<file path="config.mk">
export PLATFORM = ihp-sg13g2
export DESIGN_NAME = pipe_stage_skid
export DESIGN_NICKNAME = d
export VERILOG_FILES = /design/src/rtl/pipe_stage_skid_pkg.sv /design/src/rtl/pipe_stage_skid_reg.sv /design/src/rtl/pipe_stage_skid.sv
export SDC_FILE = /design/constraint.sdc
export NUM_CORES = 1
export LEC_CHECK = 0
export BUFFER_PORTS_ARGS = -buffer_cell sg13g2_buf_2
export CAP_MARGIN = 20
export CORE_UTILIZATION = 50
export DETAILED_ROUTE_END_ITERATION = 8
export MAX_ROUTING_LAYER = Metal4
export PLACE_DENSITY = 0.78
export SYNTH_ARGS = -nofsm -noshare
export SYNTH_HDL_FRONTEND = slang
export SYNTH_SLANG_ARGS = --single-unit
</file>
<file path="constraint.sdc">
create_clock -name clk -period 1.3 [get_ports clk]
set_clock_uncertainty 0.2 [all_clocks]
set_input_delay 0 -clock clk [delete_from_list [all_inputs] [get_ports clk]]
set_output_delay 0 -clock clk [all_outputs]
set_load 0.02 [all_outputs]
</file>
<file path="src/rtl/pipe_stage_skid_pkg.sv">
// Shared LC-3b types and pipeline-stage state encoding for pipe_stage_skid.
package pipe_stage_skid_pkg;

  typedef logic [15:0] lc3b_word;

  // BR with nzp=000 never branches, so it is the architectural bubble.
  localparam lc3b_word LC3B_NOP = 16'h0000;

  typedef enum logic [1:0] {
    PS_EMPTY = 2'd0,
    PS_ONE   = 2'd1,
    PS_FULL  = 2'd2
  } pipe_state_t;

endpackage

</file>
<file path="src/rtl/pipe_stage_skid_reg.sv">
// Width-parametrised load register with async reset and synchronous clear.
module pipe_stage_skid_reg #(
  parameter int WIDTH = 16
) (
  input  logic             clk,
  input  logic             rst_n,
  input  logic             clr,
  input  logic             load,
  input  logic [WIDTH-1:0] d,
  output logic [WIDTH-1:0] q
);

  // Storage element: clear wins over load.
  always_ff @(posedge clk or negedge rst_n) begin
    if (!rst_n) begin
      q <= '0;
    end else if (clr) begin
      q <= '0;
    end else if (load) begin
      q <= d;
    end else begin
      q <= q;
    end
  end

endmodule

</file>
<file path="src/rtl/pipe_stage_skid.sv">
// Inter-stage pipeline register with valid/ready handshake, 2-entry skid buffer,
// synchronous flush, NOP injection and a saturating stall counter.
module pipe_stage_skid
  import pipe_stage_skid_pkg::*;
#(
  parameter int                WORD_W    = 16,
  parameter int                SIDE_W    = 4,
  parameter logic [WORD_W-1:0] NOP_INSTR = WORD_W'(LC3B_NOP),
  parameter int                CNT_W     = 16
) (
  input  logic              clk,
  input  logic              rst_n,
  input  logic              flush,
  input  logic              in_valid,
  output logic              in_ready,
  input  logic              inject_nop,
  input  logic [WORD_W-1:0] in_ir,
  input  logic [WORD_W-1:0] in_pc,
  input  logic [SIDE_W-1:0] in_side,
  output logic              out_valid,
  input  logic              out_ready,
  output logic [WORD_W-1:0] out_ir,
  output logic [WORD_W-1:0] out_pc,
  output logic [SIDE_W-1:0] out_side,
  output logic              out_nop,
  output logic [1:0]        occupancy,
  output logic [CNT_W-1:0]  stall_cnt
);

  // Entry layout: {nop, side, pc, ir}
  localparam int ENT_W = 2 * WORD_W + SIDE_W + 1;
  localparam logic [CNT_W-1:0] CNT_MAX = {CNT_W{1'b1}};

  pipe_state_t      state_r, state_nxt_s;
  logic             in_fire_s, out_fire_s;
  logic             main_load_s, skid_load_s;
  logic [ENT_W-1:0] in_ent_s, main_d_s, main_q_s, skid_q_s;
  logic [CNT_W-1:0] stall_cnt_r;

  assign in_ready   = (state_r != PS_FULL) && !flush;
  assign out_valid  = (state_r != PS_EMPTY);
  assign in_fire_s  = in_valid && in_ready;
  assign out_fire_s = out_valid && out_ready;

  assign in_ent_s = inject_nop ? {1'b1, in_side, in_pc, NOP_INSTR}
                               : {1'b0, in_side, in_pc, in_ir};

  // Next-state and entry load decode.
  always_comb begin
    state_nxt_s = state_r;
    main_load_s = 1'b0;
    skid_load_s = 1'b0;
    main_d_s    = in_ent_s;
    if (flush) begin
      state_nxt_s = PS_EMPTY;
    end else begin
      case (state_r)
        PS_EMPTY: begin
          if (in_fire_s) begin
            state_nxt_s = PS_ONE;
            main_load_s = 1'b1;
          end else begin
            state_nxt_s = PS_EMPTY;
          end
        end
        PS_ONE: begin
          if (in_fire_s && out_fire_s) begin
            main_load_s = 1'b1;
          end else if (in_fire_s) begin
            state_nxt_s = PS_FULL;
            skid_load_s = 1'b1;
          end else if (out_fire_s) begin
            state_nxt_s = PS_EMPTY;
          end else begin
            state_nxt_s = PS_ONE;
          end
        end
        PS_FULL: begin
          if (out_fire_s) begin
            state_nxt_s = PS_ONE;
            main_load_s = 1'b1;
            main_d_s    = skid_q_s;
          end else begin
            state_nxt_s = PS_FULL;
          end
        end
        default: begin
          state_nxt_s = PS_EMPTY;
        end
      endcase
    end
  end

  // Occupancy state register.
  always_ff @(posedge clk or negedge rst_n) begin
    if (!rst_n) begin
      state_r <= PS_EMPTY;
    end else begin
      state_r <= state_nxt_s;
    end
  end

  // Stall counter; flush deliberately leaves it alone.
  always_ff @(posedge clk or negedge rst_n) begin
    if (!rst_n) begin
      stall_cnt_r <= '0;
    end else if (out_valid && !out_ready && (stall_cnt_r != CNT_MAX)) begin
      stall_cnt_r <= stall_cnt_r + {{(CNT_W-1){1'b0}}, 1'b1};
    end else begin
      stall_cnt_r <= stall_cnt_r;
    end
  end

  pipe_stage_skid_reg #(.WIDTH(ENT_W)) u_main (
    .clk   (clk),
    .rst_n (rst_n),
    .clr   (flush),
    .load  (main_load_s),
    .d     (main_d_s),
    .q     (main_q_s)
  );

  pipe_stage_skid_reg #(.WIDTH(ENT_W)) u_skid (
    .clk   (clk),
    .rst_n (rst_n),
    .clr   (flush),
    .load  (skid_load_s),
    .d     (in_ent_s),
    .q     (skid_q_s)
  );

  // An empty stage presents the bubble encoding regardless of stale entry contents.
  assign out_ir    = out_valid ? main_q_s[WORD_W-1:0]                 : NOP_INSTR;
  assign out_pc    = out_valid ? main_q_s[2*WORD_W-1:WORD_W]          : '0;
  assign out_side  = out_valid ? main_q_s[2*WORD_W+SIDE_W-1:2*WORD_W] : '0;
  assign out_nop   = !out_valid || main_q_s[ENT_W-1];
  assign occupancy = state_r;
  assign stall_cnt = stall_cnt_r;

endmodule
</file>
==> implementation parameters, run 1 <==
Parameter                              Value

Run status
  Violated checks ... max-fanout violations, negative setup slack
  Run status ... finished, violations left

STA
  Max Transition Viols Final ... 0
  Min Clock Period, post-route ... 1.31 ns
  Number of max-fanout violations in the final report ... 1
  Setup slack of the critical path after layout ... -0.0117 ns
  Final Hold Viols ... 0
  Slew at the pin with the worst max-slew slack ... 0.249 ns
  Max Clk Rate ... 762 MHz
  Final setup violating endpoints ... 5
  RSZ-0062 raised after global routing ... yes
  Worst slew margin ... 90.1%
  Period utilisation layout ... 101%

Layout
  Final Instance Count excl. Fillers ... 789
  Area Growth Syn to Fin ... 39.9%
  Net count, final ... 829
  Proportion of layout cells with a drive suffix above 1 ... 26.9%
  Ant diodes ... 0
  Post-Route Utilization ... 71.5%
  Total of fill cells in the finished design ... 725
  Post-Layout Inst Area ... 12700 µm²

Clocking
  Cell at the root of the clock tree ... sg13g2_buf_4
  Clock slew seen by the registers of the worst setup and hold paths ... 0.04 ns
  Largest buffer count on any clock path ... 2
  Clock network latency to the later pin of the worst-skew pair ... 0.34 ns
  Number of clock sinks seen by CTS ... 92
  Clock tree from TritonCTS ... done
  Number of buffers created by CTS ... 17
  Maximum level of the CTS H-tree ... 4

Placed design
  Area post-placement ... 10200 µm²
  Worst slack at placement ... -0.00783 ns
  Port buffer count ... 98
  Gp weighted congestion ... 0.631
  Final HPWL DP ... 14.0 mm
  Placed insts ... 686

Pwr
  Highest ir drop seen on vdd ... 0.00624 V
  Power after layout ... 6880 µW
  Standby leakage power ... 0.444 µW
  Power per cell area ... 543 nW/µm²

Setup path
  Path type of the worst setup path ... reg -> reg
  Reg2reg setup slack ... -0.01 ns
  Req. time, crit path ... 1.30 ns
  Crit Reg-Reg Startpoint ... occupancy[1]
  Logic depth of the worst register-to-register path ... 7
  Top fanout value on the critical path ... 7
  Capturing element type of the critical path ... flop
  Worst setup startpoint ... occupancy[1]
  Critical Path Source Type ... flop
  Worst r2r dst ... u_skid.q[4]
  Last element of the critical path ... u_skid.q[4]
  Endpoint arrival time on the critical path ... 1.31 ns

Yosys
  Nets in the synthesized netlist ... 572
  Post-Syn Area ... 9050 µm²
  Top-area cell type share of the netlist area ... 49.8%
  Register area share after synthesis ... 49.8%
  Yosys warning count ... 1
  Synth Instances ... 530
  Number of register bits inferred by synthesis ... 92
  Cell type with the highest aggregate area in the netlist ... sg13g2_dfrbpq_1
  Mean instance size in the synthesized netlist ... 17.1 µm²
  Number of distinct library cells after synthesis ... 28
  Main area contributors after synthesis ... sg13g2_dfrbpq_1 50%, sg13g2_nor3_1 8.1%, sg13g2_mux2_1 7.8%, sg13g2_a21oi_1 4.3%, sg13g2_nand2b_1 4.1%

Floorplan
  Number of core rows ... 35
  Total core area ... 17700 µm²
  Num tapcells ... 0
  Die X ... 170 µm
  Die height ... 170 µm
  Initial core utilization ... 51.1%
  I/O pin total ... 99
  Area enclosed by the die boundary ... 28700 µm²

Routing
  Vias per std cell ... 5.97
  Pre-antenna DRT Iters ... 4
  Via count of the routed design ... 4707
  Post-DR wirelength/cell ... 26.4 µm
  Post-route antenna net violation count ... 0
  Total Routed Length ... 20.8 mm
  Detailed-route DRC error count ... 0
  Number of DRC violations after detailed-routing iteration 0 ... 334

Global route
  Overall overflow remaining after global route ... 0
  Global-route wire length before repair ... 31.7 mm
  Via count of the first global-routing pass ... 4852
  Antenna violations before repair ... 0
  Pin count of the biggest net entering global routing ... 17
  All-Layer GR Usage ... 13.1%

Hold path
  Class of the tightest hold or removal check ... in -> reg
  Startpoint of the most critical hold path ... in_side[1]

Job
  Maxcap violations ... 0
## power breakdown
group          total (µW)  switching [µW]  internal, µW
clock                1650             710           937
sequential           4170            93.2          4080
combinational        1060             502           558
## critical path: stages (launching register included)
cell and delay, ns:
sg13g2_dfrbpq_2 0.19, sg13g2_buf_2 0.10, sg13g2_nand2b_2 0.13, sg13g2_nor3_2 0.18
sg13g2_buf_8 0.15, sg13g2_buf_4 0.11, sg13g2_nand2_1 0.07, sg13g2_o21ai_1 0.06
## Yosys cell counts
cell type,n
sg13g2_buf_2,9
sg13g2_nand3b_1,2
sg13g2_nor3_2,1
sg13g2_and3_1,1
sg13g2_o21ai_1,38
sg13g2_nand3_1,2
sg13g2_inv_1,7
sg13g2_mux2_1,39
sg13g2_and2_1,39
sg13g2_a21o_1,1
sg13g2_nor2_2,1
sg13g2_buf_8,10
sg13g2_xnor2_1,5
sg13g2_buf_1,10
sg13g2_xor2_1,4
sg13g2_nor2_1,9
sg13g2_nor4_2,1
sg13g2_and4_1,4
sg13g2_nor3_1,81
sg13g2_buf_4,17
sg13g2_nor2b_1,20
sg13g2_nand2_1,44
sg13g2_nand4_1,4
sg13g2_inv_2,1
sg13g2_nand2b_1,41
sg13g2_nor4_1,4
sg13g2_a21oi_1,43
sg13g2_dfrbpq_1,92
## cells by family (layout without fill, tap and decap cells)
kind of cell	count (synthesis)	count (layout)	share of synthesized area (%)
AOI/OAI and AO/OA	82	82	8.26
muxes	39	39	7.82
and+or+nand+nor	254	254	25.2
buffers and inverters	54	313	7.54
xor gates and xnor gates	9	9	1.44
DFF	92	92	49.8
## per-stage QoR
step | TNS, ns | hold WS (ns)
after floorplan | 0 | -0.104
final | -0.0305 | 0.0148
after global routing | -2.49 | 0.00839
after global placement | 0 | -0.0333
after CTS | 0 | 0.000179
after detailed placement | -0.00783 | -0.0298
## cells in the final DEF (no fill, tap or decap), drive strengths merged
master	n
buf	234
and2	39
dfrbpq	92
nand2	44
nand3b	2
nor2	10
nand4	4
nor4	5
and3	1
mux2	39
nor3	82
dlygate4sd3	67
nand2b	41
xor2	4
nor2b	20
a21o	1
a21oi	43
xnor2	5
o21ai	38
inv	12
and4	4
nand3	2
## timing repair
action,in CTS,in global routing
pin swaps,2,4
gates cloned,0,0
gates resized for setup,24,101
endpoints found under the setup margin,41,100
setup buffers,4,12
hold buffers,65,2
hold endpoints to repair,116,2
## routing by layer
layer / wire length, µm / vias to the layer above / GRT usage (%)
Metal5: 0 / - / -
Metal4: 853 / 0 / 0.222
Metal3: 8220 / 136 / 13.5
Metal2: 11800 / 2157 / 25.4
Metal1: - / 2414 / -
## worst min path at each step
stage	endpoint	slack, ns	cells past startpoint
final	u_skid.q[33]	0.01	4
after detailed placement	occupancy[1]	-0.03	2
after floorplan	occupancy[0]	-0.10	0
after CTS	u_skid.q[21]	0.0002	4
after global placement	occupancy[1]	-0.03	2
after global routing	u_skid.q[27]	0.008	2
## registers in the layout, indices dropped and copies added, names as in the netlist
| register | count |
|---|---|
| stall_cnt | 16 |
| occupancy | 2 |
| u_main.q | 37 |
| u_skid.q | 37 |
## final cells by class
| class | instances | area, µm² | area share, % |
|---|---|---|---|
| sequential | 92 | 4510 | 35.6 |
| clock buffer | 17 | 392 | 3.09 |
| clock inverter | 4 | 21.8 | 0.172 |
| multi-input combinational | 384 | 4070 | 32.1 |
| inverter | 8 | 45.4 | 0.358 |
| timing repair buffer | 284 | 3630 | 28.7 |
Power figures use the tool's default switching activity.
==> inputs of run 2 (changes only) <==
--- a/config.mk
+++ b/config.mk
@@ -11,6 +11,7 @@
 export DETAILED_ROUTE_END_ITERATION = 8
 export MAX_ROUTING_LAYER = Metal4
 export PLACE_DENSITY = 0.78
+export SKIP_CTS_REPAIR_TIMING = 1
 export SYNTH_ARGS = -nofsm -noshare
 export SYNTH_HDL_FRONTEND = slang
 export SYNTH_SLANG_ARGS = --single-unit
==> constraint.sdc (replaced) <==
create_clock -name clk -period 1.7 [get_ports clk]
set_clock_uncertainty 0.2 [all_clocks]
set_input_delay 0 -clock clk [delete_from_list [all_inputs] [get_ports clk]]
set_output_delay 0 -clock clk [all_outputs]
set_load 0.02 [all_outputs]
==> implementation parameters, run 2 (synthesis results as in run 1) <==
Parameter                              Value

Run status
  Run status ... finished, violations left (unchanged)
  Violated checks ... max-fanout violations (was max-fanout violations, negative setup slack)

Setup path
  Slowest cell delay on critical path ... 0.42 ns (was 0.19 ns)
  Path type of the worst setup path ... in -> reg (was reg -> reg)
  Chain of cells forming the critical path ... dlygate4sd3_1 > buf_2 > buf_1 > nor2b_1 > dlygate4sd3_1 > nand2_1 > dlygate4sd3_1 > o21ai_1 (was buf_2 > nand2b_2 > nor3_2 > buf_8 > buf_4 > nand2_1 > o21ai_1)
  Cell with the largest stage delay on the worst path ... sg13g2_dlygate4sd3_1 (was sg13g2_dfrbpq_2)
  Top fanout value on the critical path ... 7 (unchanged)
  Endpoint arrival time on the critical path ... 1.67 ns (was 1.31 ns)
  Crit Reg-Reg Startpoint ... occupancy[0] (was occupancy[1])
  Kind of cell adding the most delay to the critical path ... buffers and inverters (was simple AND/OR/NAND/NOR gates)
  Reg2reg setup slack ... 0.11 ns (was -0.01 ns)
  Critical Path Source Type ... primary input (was flop)
  Capturing element type of the critical path ... flop (unchanged)
  Req. time, crit path ... 1.70 ns (was 1.30 ns)
  Worst setup startpoint ... inject_nop (was occupancy[1])
  Cell seen most often among critical-path stages ... sg13g2_dlygate4sd3_1
  Worst path bufs/invs ... 5 (was 3)

Routing
  Metal2 layer wirelength in the final routing ... 10.4 mm (was 11.8 mm)
  Via count of the routed design ... 4631 (was 4707)
  Vias per std cell ... 6.09 (was 5.97)
  Post-route antenna net violation count ... 0 (unchanged)
  Detailed-routed wire length on Metal3 ... 8.35 mm (was 8.22 mm)
  Detailed-route DRC error count ... 0 (unchanged)
  Pre-antenna DRT Iters ... 4 (unchanged)
  Highest signal layer in the routed design ... Metal4 (unchanged)
  Number of DRC violations after detailed-routing iteration 0 ... 253 (was 334)
  Post-DR wirelength/cell ... 25.6 µm (was 26.4 µm)
  Total Routed Length ... 19.4 mm (was 20.8 mm)
  Sum of Metal4 wire segment lengths after detailed routing ... 647 µm (was 853 µm)

Floorplan
  Num tapcells ... 0 (unchanged)
  Die height ... 170 µm (unchanged)
  Initial core utilization ... 51.1% (unchanged)
  Total core area ... 17700 µm² (unchanged)
  Area enclosed by the die boundary ... 28700 µm² (unchanged)
  Number of core rows ... 35 (unchanged)
  I/O pin total ... 99 (unchanged)
  Die X ... 170 µm (unchanged)

Global route
  Global-route wire length before repair ... 28.8 mm (was 31.7 mm)
  Overall overflow remaining after global route ... 0 (unchanged)
  All-Layer GR Usage ... 12.0% (was 13.1%)
  Pin count of the biggest net entering global routing ... 17 (unchanged)
  Antenna violations before repair ... 0 (unchanged)
  Via count of the first global-routing pass ... 4565 (was 4852)

Placed design
  Final HPWL DP ... 14.0 mm (about the same)
  Port buffer count ... 98 (unchanged)
  Gp weighted congestion ... 0.632 (was 0.631)
  Placed insts ... 669 (was 686)
  Worst slack at placement ... 0.222 ns (was -0.00783 ns)

STA
  Min Clock Period, post-route ... 1.67 ns
  Max Clk Rate ... 600 MHz
  Number of max-fanout violations in the final report ... 1 (unchanged)
  Final setup violating endpoints ... 0 (was 5)
  Period utilisation layout ... 98.1%
  RSZ-0062 raised after global routing ... no (was yes)
  Final Hold Viols ... 0 (unchanged)
  Worst slew margin ... 85.9% (was 90.1%)
  Setup slack of the critical path after layout ... 0.0320 ns (was -0.0117 ns)
  Min Hold Slack ... 0.0141 ns (was 0.0148 ns)
  Max Transition Viols Final ... 0 (unchanged)
  Slew at the pin with the worst max-slew slack ... 0.355 ns (was 0.249 ns)

Clocking
  Clock tree from TritonCTS ... done (unchanged)
  Number of clock sinks seen by CTS ... 92 (unchanged)
  Clock slew seen by the registers of the worst setup and hold paths ... 0.04 ns (about the same)
  Number of buffers created by CTS ... 17 (unchanged)
  Largest buffer count on any clock path ... 2 (unchanged)
  Cell at the root of the clock tree ... sg13g2_buf_4 (unchanged)
  Clock network latency to the later pin of the worst-skew pair ... 0.33 ns (was 0.34 ns)
  Maximum level of the CTS H-tree ... 4 (unchanged)

Layout
  Multi-input gate area ... 3870 µm² (was 4070 µm²)
  Area Growth Syn to Fin ... 27.7% (was 39.9%)
  Highest-count cells in the layout ignoring fill and taps ... 107 x sg13g2_buf_2, 90 x sg13g2_dfrbpq_1, 81 x sg13g2_nor3_1 (was 102 x sg13g2_buf_2, 90 x sg13g2_dfrbpq_1, 68 x sg13g2_nor3_1)
  Most common cell after layout, fill and taps aside ... sg13g2_buf_2 (unchanged)
  Total of fill cells in the finished design ... 839 (was 725)
  Ant diodes ... 0 (unchanged)
  Net count, final ... 800 (was 829)
  Area of all sequential standard cells ... 4510 µm² (unchanged)
  Final Instance Count excl. Fillers ... 760 (was 789)
  Proportion of layout cells with a drive suffix above 1 ... 17.8% (was 26.9%)

Pwr
  Power per cell area ... 442 nW/µm² (was 543 nW/µm²)
  Highest ir drop seen on vdd ... 0.0102 V (was 0.00624 V)
  Standby leakage power ... 0.476 µW (was 0.444 µW)

Hold path
  Class of the tightest hold or removal check ... in -> reg (unchanged)
  Startpoint of the most critical hold path ... in_pc[5] (was in_side[1])

Job
  Maxcap violations ... 0 (unchanged)
run 2: cell count changes in the layout (fill, tap and decap cells not counted), sizes merged:
cell and delta:
dlygate4sd3 +3, buf -32
run 2: area by class of cell:
type                       count  area share [%]
timing repair buffer         255            23.6
inverter                       8           0.392
clock buffer                  17            3.39
sequential                    92            39.0
clock inverter                 4           0.188
multi-input combinational    384            33.4
run 2: where the power goes:
| group | switching [µW] | internal (µW) |
|---|---|---|
| Clock | 542 | 717 |
| Sequential | 86.1 | 3120 |
| Combinational | 324 | 326 |
run 2: final timing paths:
kind                                 end  depth (start not counted)
setup / recovery            u_skid.q[14]                          8
hold / removal              u_skid.q[21]                          4
setup reg to reg            u_skid.q[14]                          6
hold reg to reg            stall_cnt[12]                          1
max in group asynchronous    u_skid.q[9]                          4
min in group asynchronous   u_main.q[30]                          2
run 2: routing by layer:
| layer | vias up | GRT usage, % |
|---|---|---|
| Metal1 | 2336 | - |
| Metal4 | 0 | 0.127 |
| Metal2 | 2157 | 22.1 |
| Metal5 | - | - |
| Metal3 | 138 | 13.3 |
run 2: worst register-to-register path: cells and delay by family (launching register included):
family | cells | stage delay [ns]
AND/OR/NAND/NOR | 3 | 0.39
flip-flops | 1 | 0.22
buffers and inverters | 2 | 0.61
AO/OA/AOI/OAI | 1 | 0.05
run 2: through the flow:
stage                     cell area [µm²]  TNS, ns  power [µW]  utilization, %
after CTS                           10400   -0.409        5040            58.7
final                               11600        0        5110            65.3
after global placement               9980        0        3770            56.3
after detailed placement             9990        0        3790            56.4
after global routing                11600        0        5290            65.3
after floorplan                      9050        0        3550               -
